===== src/rtl/dist_topk_select_if.sv =====
// dist_topk_select_if
//   Bundles the distance stream coming from distcalc_euclid and the sorted
//   top-K result going to the k-NN vote stage.
//
//   Handshake: DIST_VALID is a one-cycle strobe with no back-pressure (there is
//   no ready). A sample is taken on every rising clk edge where DIST_VALID=1;
//   dist_in and LAST are meaningful only on those edges. CLR is a synchronous
//   clear that overrides a coincident strobe.
//
//   master : the producer (drives CLR, DIST_VALID, dist_in, LAST)
//   slave  : dist_topk_select (drives the result list, DONE, OVF, fsm_state)
//   fsm_state is a debug view of the selector state (IDLE/FILL/FULL/DONE).
interface dist_topk_select_if #(
  parameter int VARWIDTH = 32,
  parameter int K        = 4,
  parameter int IDXWIDTH = 10
);
  localparam int CW = $clog2(K + 1);

  logic                    CLR;
  logic                    DIST_VALID;
  logic [VARWIDTH-1:0]     dist_in;
  logic                    LAST;
  logic [K*VARWIDTH-1:0]   topk_dist;
  logic [K*IDXWIDTH-1:0]   topk_idx;
  logic [CW-1:0]           topk_cnt;
  logic                    DONE;
  logic                    OVF;
  logic [1:0]              fsm_state;

  modport master (
    output CLR, DIST_VALID, dist_in, LAST,
    input  topk_dist, topk_idx, topk_cnt, DONE, OVF, fsm_state
  );

  modport slave (
    input  CLR, DIST_VALID, dist_in, LAST,
    output topk_dist, topk_idx, topk_cnt, DONE, OVF, fsm_state
  );
endinterface


===== src/rtl/dist_topk_select.sv =====
// dist_topk_select
//   Keeps the K smallest distances of one query (one CLR..LAST sequence) and the
//   candidate indices that produced them, sorted ascending (slot 0 = smallest).
//   Each accepted sample is inserted in a single cycle; results are visible one
//   cycle after the strobing edge, and a strobe every cycle is sustained.
//
//   Ports:
//     clk    rising-edge clock
//     RST_N  asynchronous active-low reset
//     bus    dist_topk_select_if.slave
//              in : CLR, DIST_VALID, dist_in, LAST
//              out: topk_dist, topk_idx (slot j at [j*W +: W]), topk_cnt,
//                   DONE, OVF (sticky index exhaustion), fsm_state (debug)
module dist_topk_select #(
  parameter int VARWIDTH = 32,
  parameter int K        = 4,
  parameter int IDXWIDTH = 10
) (
  input  logic                clk,
  input  logic                RST_N,
  dist_topk_select_if.slave   bus
);
  localparam int CW = $clog2(K + 1);
  localparam logic [IDXWIDTH-1:0] IDX_MAX = '1;

  typedef enum logic [1:0] {
    S_IDLE = 2'd0,
    S_FILL = 2'd1,
    S_FULL = 2'd2,
    S_DONE = 2'd3
  } state_t;

  logic [VARWIDTH-1:0] dist_q [K];
  logic [VARWIDTH-1:0] dist_d [K];
  logic [IDXWIDTH-1:0] idx_q  [K];
  logic [IDXWIDTH-1:0] idx_d  [K];
  logic [CW-1:0]       cnt_q, cnt_d;
  logic [IDXWIDTH-1:0] nidx_q, nidx_d;
  logic                wrapped_q, wrapped_d;
  logic                done_q, done_d;
  logic                ovf_q, ovf_d;
  state_t              state_q, state_d;

  logic                accept;
  logic                drop;
  // ahead[j]: slot j is occupied and its distance <= dist_in, so it stays in
  // front of the new sample (ties keep the older candidate first). Because the
  // list is sorted, ahead is a thermometer code and its popcount is the
  // insertion position. ahead_ext[j] is "slot j-1 stays ahead", with a virtual
  // always-ahead slot below slot 0.
  logic [K-1:0]        ahead;
  logic [K:0]          ahead_ext;

  always_comb begin
    // OVF can only be set once wrapped is set, so wrapped alone gates acceptance.
    accept = bus.DIST_VALID && !bus.CLR && !done_q && !wrapped_q;
    drop   = bus.DIST_VALID && !bus.CLR && !done_q &&  wrapped_q;

    for (int j = 0; j < K; j++) begin
      // Compare against occupancy, not value: an all-ones distance in an
      // occupied slot is real, an all-ones empty slot never stays ahead.
      ahead[j] = (CW'(j) < cnt_q) && (dist_q[j] <= bus.dist_in);
    end
    ahead_ext = {ahead, 1'b1};

    for (int j = 0; j < K; j++) begin
      dist_d[j] = dist_q[j];
      idx_d[j]  = idx_q[j];
    end
    cnt_d     = cnt_q;
    nidx_d    = nidx_q;
    wrapped_d = wrapped_q;
    done_d    = done_q;
    ovf_d     = ovf_q;

    if (bus.CLR) begin
      for (int j = 0; j < K; j++) begin
        dist_d[j] = '1;
        idx_d[j]  = '1;
      end
      cnt_d     = '0;
      nidx_d    = '0;
      wrapped_d = 1'b0;
      done_d    = 1'b0;
      ovf_d     = 1'b0;
    end else if (accept) begin
      // Slots behind the insertion point shift down by one; slot K-1 falls off.
      // If every slot stays ahead the list is unchanged (sample discarded).
      for (int j = 0; j < K; j++) begin
        if (!ahead[j]) begin
          if (ahead_ext[j]) begin
            dist_d[j] = bus.dist_in;
            idx_d[j]  = nidx_q;
          end else begin
            dist_d[j] = dist_q[j-1];
            idx_d[j]  = idx_q[j-1];
          end
        end
      end
      if (cnt_q != CW'(K)) cnt_d = cnt_q + 1'b1;
      nidx_d = nidx_q + 1'b1;
      if (nidx_q == IDX_MAX) wrapped_d = 1'b1;
      if (bus.LAST) done_d = 1'b1;
    end else if (drop) begin
      ovf_d = 1'b1;
      if (bus.LAST) done_d = 1'b1;
    end

    if (done_d)                   state_d = S_DONE;
    else if (cnt_d == '0)         state_d = S_IDLE;
    else if (cnt_d == CW'(K))     state_d = S_FULL;
    else                          state_d = S_FILL;
  end

  always_ff @(posedge clk or negedge RST_N) begin
    if (!RST_N) begin
      for (int j = 0; j < K; j++) begin
        dist_q[j] <= '1;
        idx_q[j]  <= '1;
      end
      cnt_q     <= '0;
      nidx_q    <= '0;
      wrapped_q <= 1'b0;
      done_q    <= 1'b0;
      ovf_q     <= 1'b0;
      state_q   <= S_IDLE;
    end else begin
      for (int j = 0; j < K; j++) begin
        dist_q[j] <= dist_d[j];
        idx_q[j]  <= idx_d[j];
      end
      cnt_q     <= cnt_d;
      nidx_q    <= nidx_d;
      wrapped_q <= wrapped_d;
      done_q    <= done_d;
      ovf_q     <= ovf_d;
      state_q   <= state_d;
    end
  end

  always_comb begin
    for (int j = 0; j < K; j++) begin
      bus.topk_dist[j*VARWIDTH +: VARWIDTH] = dist_q[j];
      bus.topk_idx[j*IDXWIDTH +: IDXWIDTH]  = idx_q[j];
    end
  end

  assign bus.topk_cnt  = cnt_q;
  assign bus.DONE      = done_q;
  assign bus.OVF       = ovf_q;
  assign bus.fsm_state = state_q;
endmodule

===== src/flat_wrapper.sv =====
// flat-port wrapper written by rule: the top's interface ports become plain ports
module dist_topk_select_flat 
#(
  parameter int VARWIDTH = 32,
  parameter int K        = 4,
  parameter int IDXWIDTH = 10
)
  (clk, RST_N, bus_CLR, bus_DIST_VALID, bus_dist_in, bus_LAST, bus_topk_dist, bus_topk_idx, bus_topk_cnt, bus_DONE, bus_OVF, bus_fsm_state);
  dist_topk_select_if #(.VARWIDTH(VARWIDTH), .K(K), .IDXWIDTH(IDXWIDTH)) bus_i ();
  input  logic clk;
  input  logic RST_N;
  input wire logic [$bits(bus_i.CLR)-1:0] bus_CLR;
  input wire logic [$bits(bus_i.DIST_VALID)-1:0] bus_DIST_VALID;
  input wire logic [$bits(bus_i.dist_in)-1:0] bus_dist_in;
  input wire logic [$bits(bus_i.LAST)-1:0] bus_LAST;
  output wire logic [$bits(bus_i.topk_dist)-1:0] bus_topk_dist;
  output wire logic [$bits(bus_i.topk_idx)-1:0] bus_topk_idx;
  output wire logic [$bits(bus_i.topk_cnt)-1:0] bus_topk_cnt;
  output wire logic [$bits(bus_i.DONE)-1:0] bus_DONE;
  output wire logic [$bits(bus_i.OVF)-1:0] bus_OVF;
  output wire logic [$bits(bus_i.fsm_state)-1:0] bus_fsm_state;
  assign bus_i.CLR = bus_CLR;
  assign bus_i.DIST_VALID = bus_DIST_VALID;
  assign bus_i.dist_in = bus_dist_in;
  assign bus_i.LAST = bus_LAST;
  assign bus_topk_dist = bus_i.topk_dist;
  assign bus_topk_idx = bus_i.topk_idx;
  assign bus_topk_cnt = bus_i.topk_cnt;
  assign bus_DONE = bus_i.DONE;
  assign bus_OVF = bus_i.OVF;
  assign bus_fsm_state = bus_i.fsm_state;
  dist_topk_select #(.VARWIDTH(VARWIDTH), .K(K), .IDXWIDTH(IDXWIDTH)) u_core (.clk(clk), .RST_N(RST_N), .bus(bus_i));
endmodule

===== config.mk =====
export PLATFORM = asap7
export DESIGN_NAME = dist_topk_select_flat
export DESIGN_NICKNAME = d
export VERILOG_FILES = /design/src/rtl/dist_topk_select_if.sv /design/src/rtl/dist_topk_select.sv /design/src/flat_wrapper.sv
export SDC_FILE = /design/constraint.sdc
export NUM_CORES = 1
export LEC_CHECK = 0
export ABC_AREA = 1
export BUFFER_PORTS_ARGS = -buffer_cell BUFx2_ASAP7_75t_R
export CAP_MARGIN = 20
export CORE_UTILIZATION = 60
export CORNER = TC
export DETAILED_ROUTE_END_ITERATION = 10
export MAX_ROUTING_LAYER = M5
export PLACE_DENSITY = 0.89
export SYNTH_ARGS = -nofsm -noshare
export SYNTH_HDL_FRONTEND = slang
export SYNTH_SLANG_ARGS = --single-unit
export TNS_END_PERCENT = 10

===== constraint.sdc =====
# times in ps, capacitances in fF
create_clock -name clk -period 410 [get_ports clk]
set_input_delay 20.5 -clock clk [delete_from_list [all_inputs] [get_ports clk]]
set_output_delay 20.5 -clock clk [all_outputs]
set_load 2 [all_outputs]

==> impl_metrics.prom <==
# TYPE chip_impl_metric gauge
chip_impl_info{name="synth_flop_cell",value="DFFASRHQNx1_ASAP7_75t_R"} 1
chip_impl_metric{name="design.die.area",unit="µm²"} 471
chip_impl_metric{name="setup-violations-final",unit=""} 0
chip_impl_info{name="timing.critical_path.max_delay_family",value="simple AND/OR/NAND/NOR gates"} 1
chip_impl_metric{name="place.detailed.hpwl",unit="µm"} 4300
chip_impl_info{name="clock_tree_from_tritoncts",value="done"} 1
chip_impl_metric{name="cts-root-to-sink-buffers",unit=""} 2
chip_impl_metric{name="tritoncts.num_buffers",unit=""} 17
chip_impl_metric{name="die_h",unit="µm"} 21.7
chip_impl_metric{name="worst_path_max_fanout",unit=""} 30
chip_impl_metric{name="timing.setup.tns",unit="ps"} 0
chip_impl_info{name="slowest_stage",value="DFFASRHQNx1_ASAP7_75t_R"} 1
chip_impl_info{name="clock-root-buffer",value="BUFx4_ASAP7_75t_R"} 1
chip_impl_metric{name="cap_violations",unit=""} 0
chip_impl_metric{name="io-pin-count",unit=""} 212
chip_impl_metric{name="slew_at_the_pin_closest_to_its_max_slew_limit",unit="ps"} 259
chip_impl_metric{name="floorplan_die_width",unit="µm"} 21.7
chip_impl_info{name="synth_area_leaders",value="DFFASRHQNx1_ASAP7_75t_R, AOI21x1_ASAP7_75t_R, NAND2x1_ASAP7_75t_R"} 1
chip_impl_metric{name="number_of_global_route_vias_before_repair",unit=""} 16800
chip_impl_metric{name="synth_top_cell_area_share",unit="%"} 30.2
chip_impl_metric{name="critical_path.max_stage_delay",unit="ps"} 71
chip_impl_metric{name="synth_fa_ha_area_share",unit="%"} 2.08
chip_impl_metric{name="postSynth.asyncResetShare",unit="%"} 100
chip_impl_metric{name="post_synth_instance_area",unit="µm²"} 233
chip_impl_metric{name="final_core_utilization",unit="%"} 72.3
chip_impl_metric{name="ys_types",unit=""} 34
chip_impl_metric{name="start_util",unit="%"} 61.0
chip_impl_metric{name="slew_viol_final",unit=""} 0
chip_impl_metric{name="routed_wirelength",unit="µm"} 6010
chip_impl_info{name="endpoint_kind",value="register"} 1
chip_impl_metric{name="worst_ep_arrival_time",unit="ps"} 479
chip_impl_metric{name="area_delta_synth_final",unit="%"} 18.5
chip_impl_metric{name="drc",unit=""} 0
chip_impl_metric{name="period_minus_slack",unit="ps"} 410
chip_impl_metric{name="stdcell_area",unit="µm²"} 276
chip_impl_metric{name="layout.nets",unit=""} 2410
chip_impl_metric{name="final_antenna_net_count",unit=""} 0
chip_impl_metric{name="clk_transition_reported_paths",unit="ps"} 20
chip_impl_metric{name="timing.critical_path.buf_inv",unit=""} 3
chip_impl_metric{name="power_density",unit="mW/mm²"} 6370
chip_impl_info{name="yosys.area.top_type",value="DFFASRHQNx1_ASAP7_75t_R"} 1
chip_impl_metric{name="yosysWarningCount",unit=""} 1
chip_impl_metric{name="final_min_period_over_clock_period",unit="%"} 99.9
chip_impl_metric{name="core.rowCount",unit=""} 72
chip_impl_info{name="min-delay-path-class",value="primary input to register"} 1
chip_impl_metric{name="gr-usage-all-layers",unit="%"} 19.6
chip_impl_metric{name="timing_hold_violations_final",unit=""} 0
chip_impl_info{name="layout_commonest_cell",value="NAND2x1_ASAP7_75t_R"} 1
chip_impl_metric{name="avgRoutedWirePerCell",unit="µm"} 2.37
chip_impl_metric{name="post_route_cells_drive_above_1_share",unit="%"} 27.3
chip_impl_metric{name="post_dp_cell_area",unit="µm²"} 261
chip_impl_metric{name="detail_route.vias_per_cell",unit=""} 7.32
chip_impl_metric{name="ir_worst_vdd",unit="µV"} 3260
chip_impl_metric{name="synth_compound_area_share",unit="%"} 23.6
chip_impl_info{name="status",value="completed"} 1
chip_impl_metric{name="leakage_power",unit="nW"} 202
chip_impl_metric{name="slew-limit-headroom",unit="%"} 19.0
chip_impl_info{name="rsz0062_at_grt",value="true"} 1
chip_impl_metric{name="synth_sequential_area_ratio",unit="%"} 30.2
chip_impl_metric{name="yosys.area_share.xor_xnor",unit="%"} 6.82
chip_impl_metric{name="synthesized_area_divided_by_synthesized_cell_count",unit="µm²"} 0.123
chip_impl_info{name="worst_setup_path_start_kind",value="register"} 1
chip_impl_metric{name="globalplace.congestion",unit=""} 0.659
chip_impl_info{name="combinational_family_with_the_most_area_after_synthesis",value="simple AND/OR/NAND/NOR gates"} 1
chip_impl_metric{name="data_required_time_of_the_critical_path",unit="ps"} 479
chip_impl_info{name="mostFrequentLayoutCells",value="NAND2x1_ASAP7_75t_R, BUFx2_ASAP7_75t_R, AOI21x1_ASAP7_75t_R"} 1
chip_impl_metric{name="numClockSinks",unit=""} 186
chip_impl_metric{name="ctsHtreeMaxLevel",unit=""} 4
chip_impl_metric{name="grt_first_pass_wirelength",unit="µm"} 9020
chip_impl_info{name="cells_along_the_critical_path",value="XNOR2x2, NOR2x2, NAND2x1, NOR3x1, NAND3x1, INVx1, NAND2x1, AOI21x1, BUFx3, BUFx24, NOR2x1, NOR2x1, AOI21x1"} 1
chip_impl_metric{name="fmax",unit="MHz"} 2440
chip_impl_metric{name="clock_skew",unit="ps"} 6.90
chip_impl_metric{name="port_bufs",unit=""} 211
chip_impl_metric{name="syn_inst",unit=""} 1896
chip_impl_metric{name="clk-insertion-delay-late",unit="ps"} 91
chip_impl_metric{name="num_vias",unit=""} 18500
chip_impl_metric{name="layout.area.seq",unit="µm²"} 70.5
chip_impl_metric{name="detailedRoute.firstPassIterationCount",unit=""} 5
chip_impl_metric{name="grt_overflow",unit=""} 0
chip_impl_metric{name="core",unit="µm²"} 382
chip_impl_metric{name="n_fill_cell",unit=""} 1754
chip_impl_metric{name="antenna-diode-count",unit=""} 0
chip_impl_metric{name="multi_input_comb_area",unit="µm²"} 142
chip_impl_metric{name="postSynthRegisterBits",unit=""} 186
chip_impl_metric{name="drtIter0Drc",unit=""} 367
chip_impl_metric{name="grt_start_max_net_pins",unit=""} 83
chip_impl_info{name="worst-setup-path-type",value="register to register"} 1
chip_impl_metric{name="synthSimpleGateAreaFrac",unit="%"} 27.9
[state kept, by name, summed over array words and instances (netlist names)]
name                  count
u_core.wrapped_q          1
u_core.bus.topk_idx      40
u_core.bus.fsm_state      2
u_core.bus.DONE           1
u_core.bus.topk_cnt       3
u_core.bus.topk_dist    128
u_core.nidx_q            10
u_core.bus.OVF            1
[where the power goes]
group	internal [mW]	switching, mW
Sequential	0.517	0.0500
Combinational	0.290	0.447
Clock	0.201	0.254
[cell type report]
| class | instances | share of cell area [%] |
|---|---|---|
| inverters | 271 | 4.37 |
| tie cells | 186 | 2.94 |
| repair buffers | 392 | 11.9 |
| flip-flops and latches | 186 | 25.5 |
| well taps | 144 | 1.52 |
| multi-input cells | 1319 | 51.2 |
| clock buffers | 17 | 1.22 |
| clock inverters | 15 | 1.33 |
[stage by stage]
step	power (mW)	worst slack [ps]	hold WS, ps	cells
after global placement	1.27	-0.345	50.2	2409
final	1.76	0.431	6.37	2530
after global routing	1.81	-12.7	0.667	2530
after CTS	1.75	2.61	0.406	2522
after detailed placement	1.28	-3.86	48.5	2409
after floorplan	1.12	32.1	-6.17	2081
[worst paths after layout]
path,from,end,slack (ps),cells after the start
max in group asynchronous,RST_N,u_core.bus.topk_dist[113]$_DFFE_PN1P_,312,5
worst max register to register,u_core.bus.topk_dist[95]$_DFFE_PN1P_,u_core.bus.topk_dist[104]$_DFFE_PN1P_,0.4,13
worst min register to register,u_core.bus.topk_idx[32]$_DFFE_PN1P_,u_core.bus.topk_idx[32]$_DFFE_PN1P_,68,3
worst min-delay path,bus_dist_in[19],u_core.bus.topk_dist[51]$_DFFE_PN1P_,6,5
worst max-delay path,u_core.bus.topk_dist[95]$_DFFE_PN1P_,u_core.bus.topk_dist[104]$_DFFE_PN1P_,0.4,13
min in group asynchronous,RST_N,u_core.nidx_q[1]$_DFFE_PN0P_,8,5
[synthesized netlist by cell type (all sizes together), types with 5 or more instances]
library cell	number
OA21	10
AND3	14
AOI22	9
NAND2	302
MAJ	37
XNOR2	48
NAND3	12
NOR3	25
BUF	119
DFFASRHQN	186
AND2	54
OAI21	144
XOR2	51
NOR2	292
AO22	5
INV	271
AO21	16
AOI21	284
OR3	8
[kinds of logic (layout without fill, tap and decap cells)]
| group | after synthesis | count (layout) |
|---|---|---|
| xor+xnor | 99 | 99 |
| fa+ha+maj | 37 | 37 |
| other cells | 1 | 186 |
| flops | 186 | 186 |
| buf+inv | 390 | 695 |
| simple gates | 710 | 710 |
| compound gates | 473 | 473 |
[timing repair]
action	4_1_cts	5_1_grt
endpoints found under the hold margin	157	1
hold buffers	80	1
pin swaps	0	10
gates cloned	0	2
setup buffers	1	5
endpoints found under the setup margin	42	117
[layer usage]
layer	global-route usage [%]	share of wire [%]	wire length (µm)	vias up
M1	-	-	-	6671
M2	33.5	30	1790	9989
M3	32.3	52	3130	1661
M4	4.11	15	927	190
M5	3.33	2.7	164	0
M6	-	0	0	0
M7	-	0	0	-
[tightest hold or removal path: stages]
cell and delay, ps:
BUFx2_ASAP7_75t_R 15, BUFx2_ASAP7_75t_R 27, AND2x2_ASAP7_75t_R 27, OAI21x1_ASAP7_75t_R 11, NAND2x1_ASAP7_75t_R 9
Power figures use the tool's default switching activity.
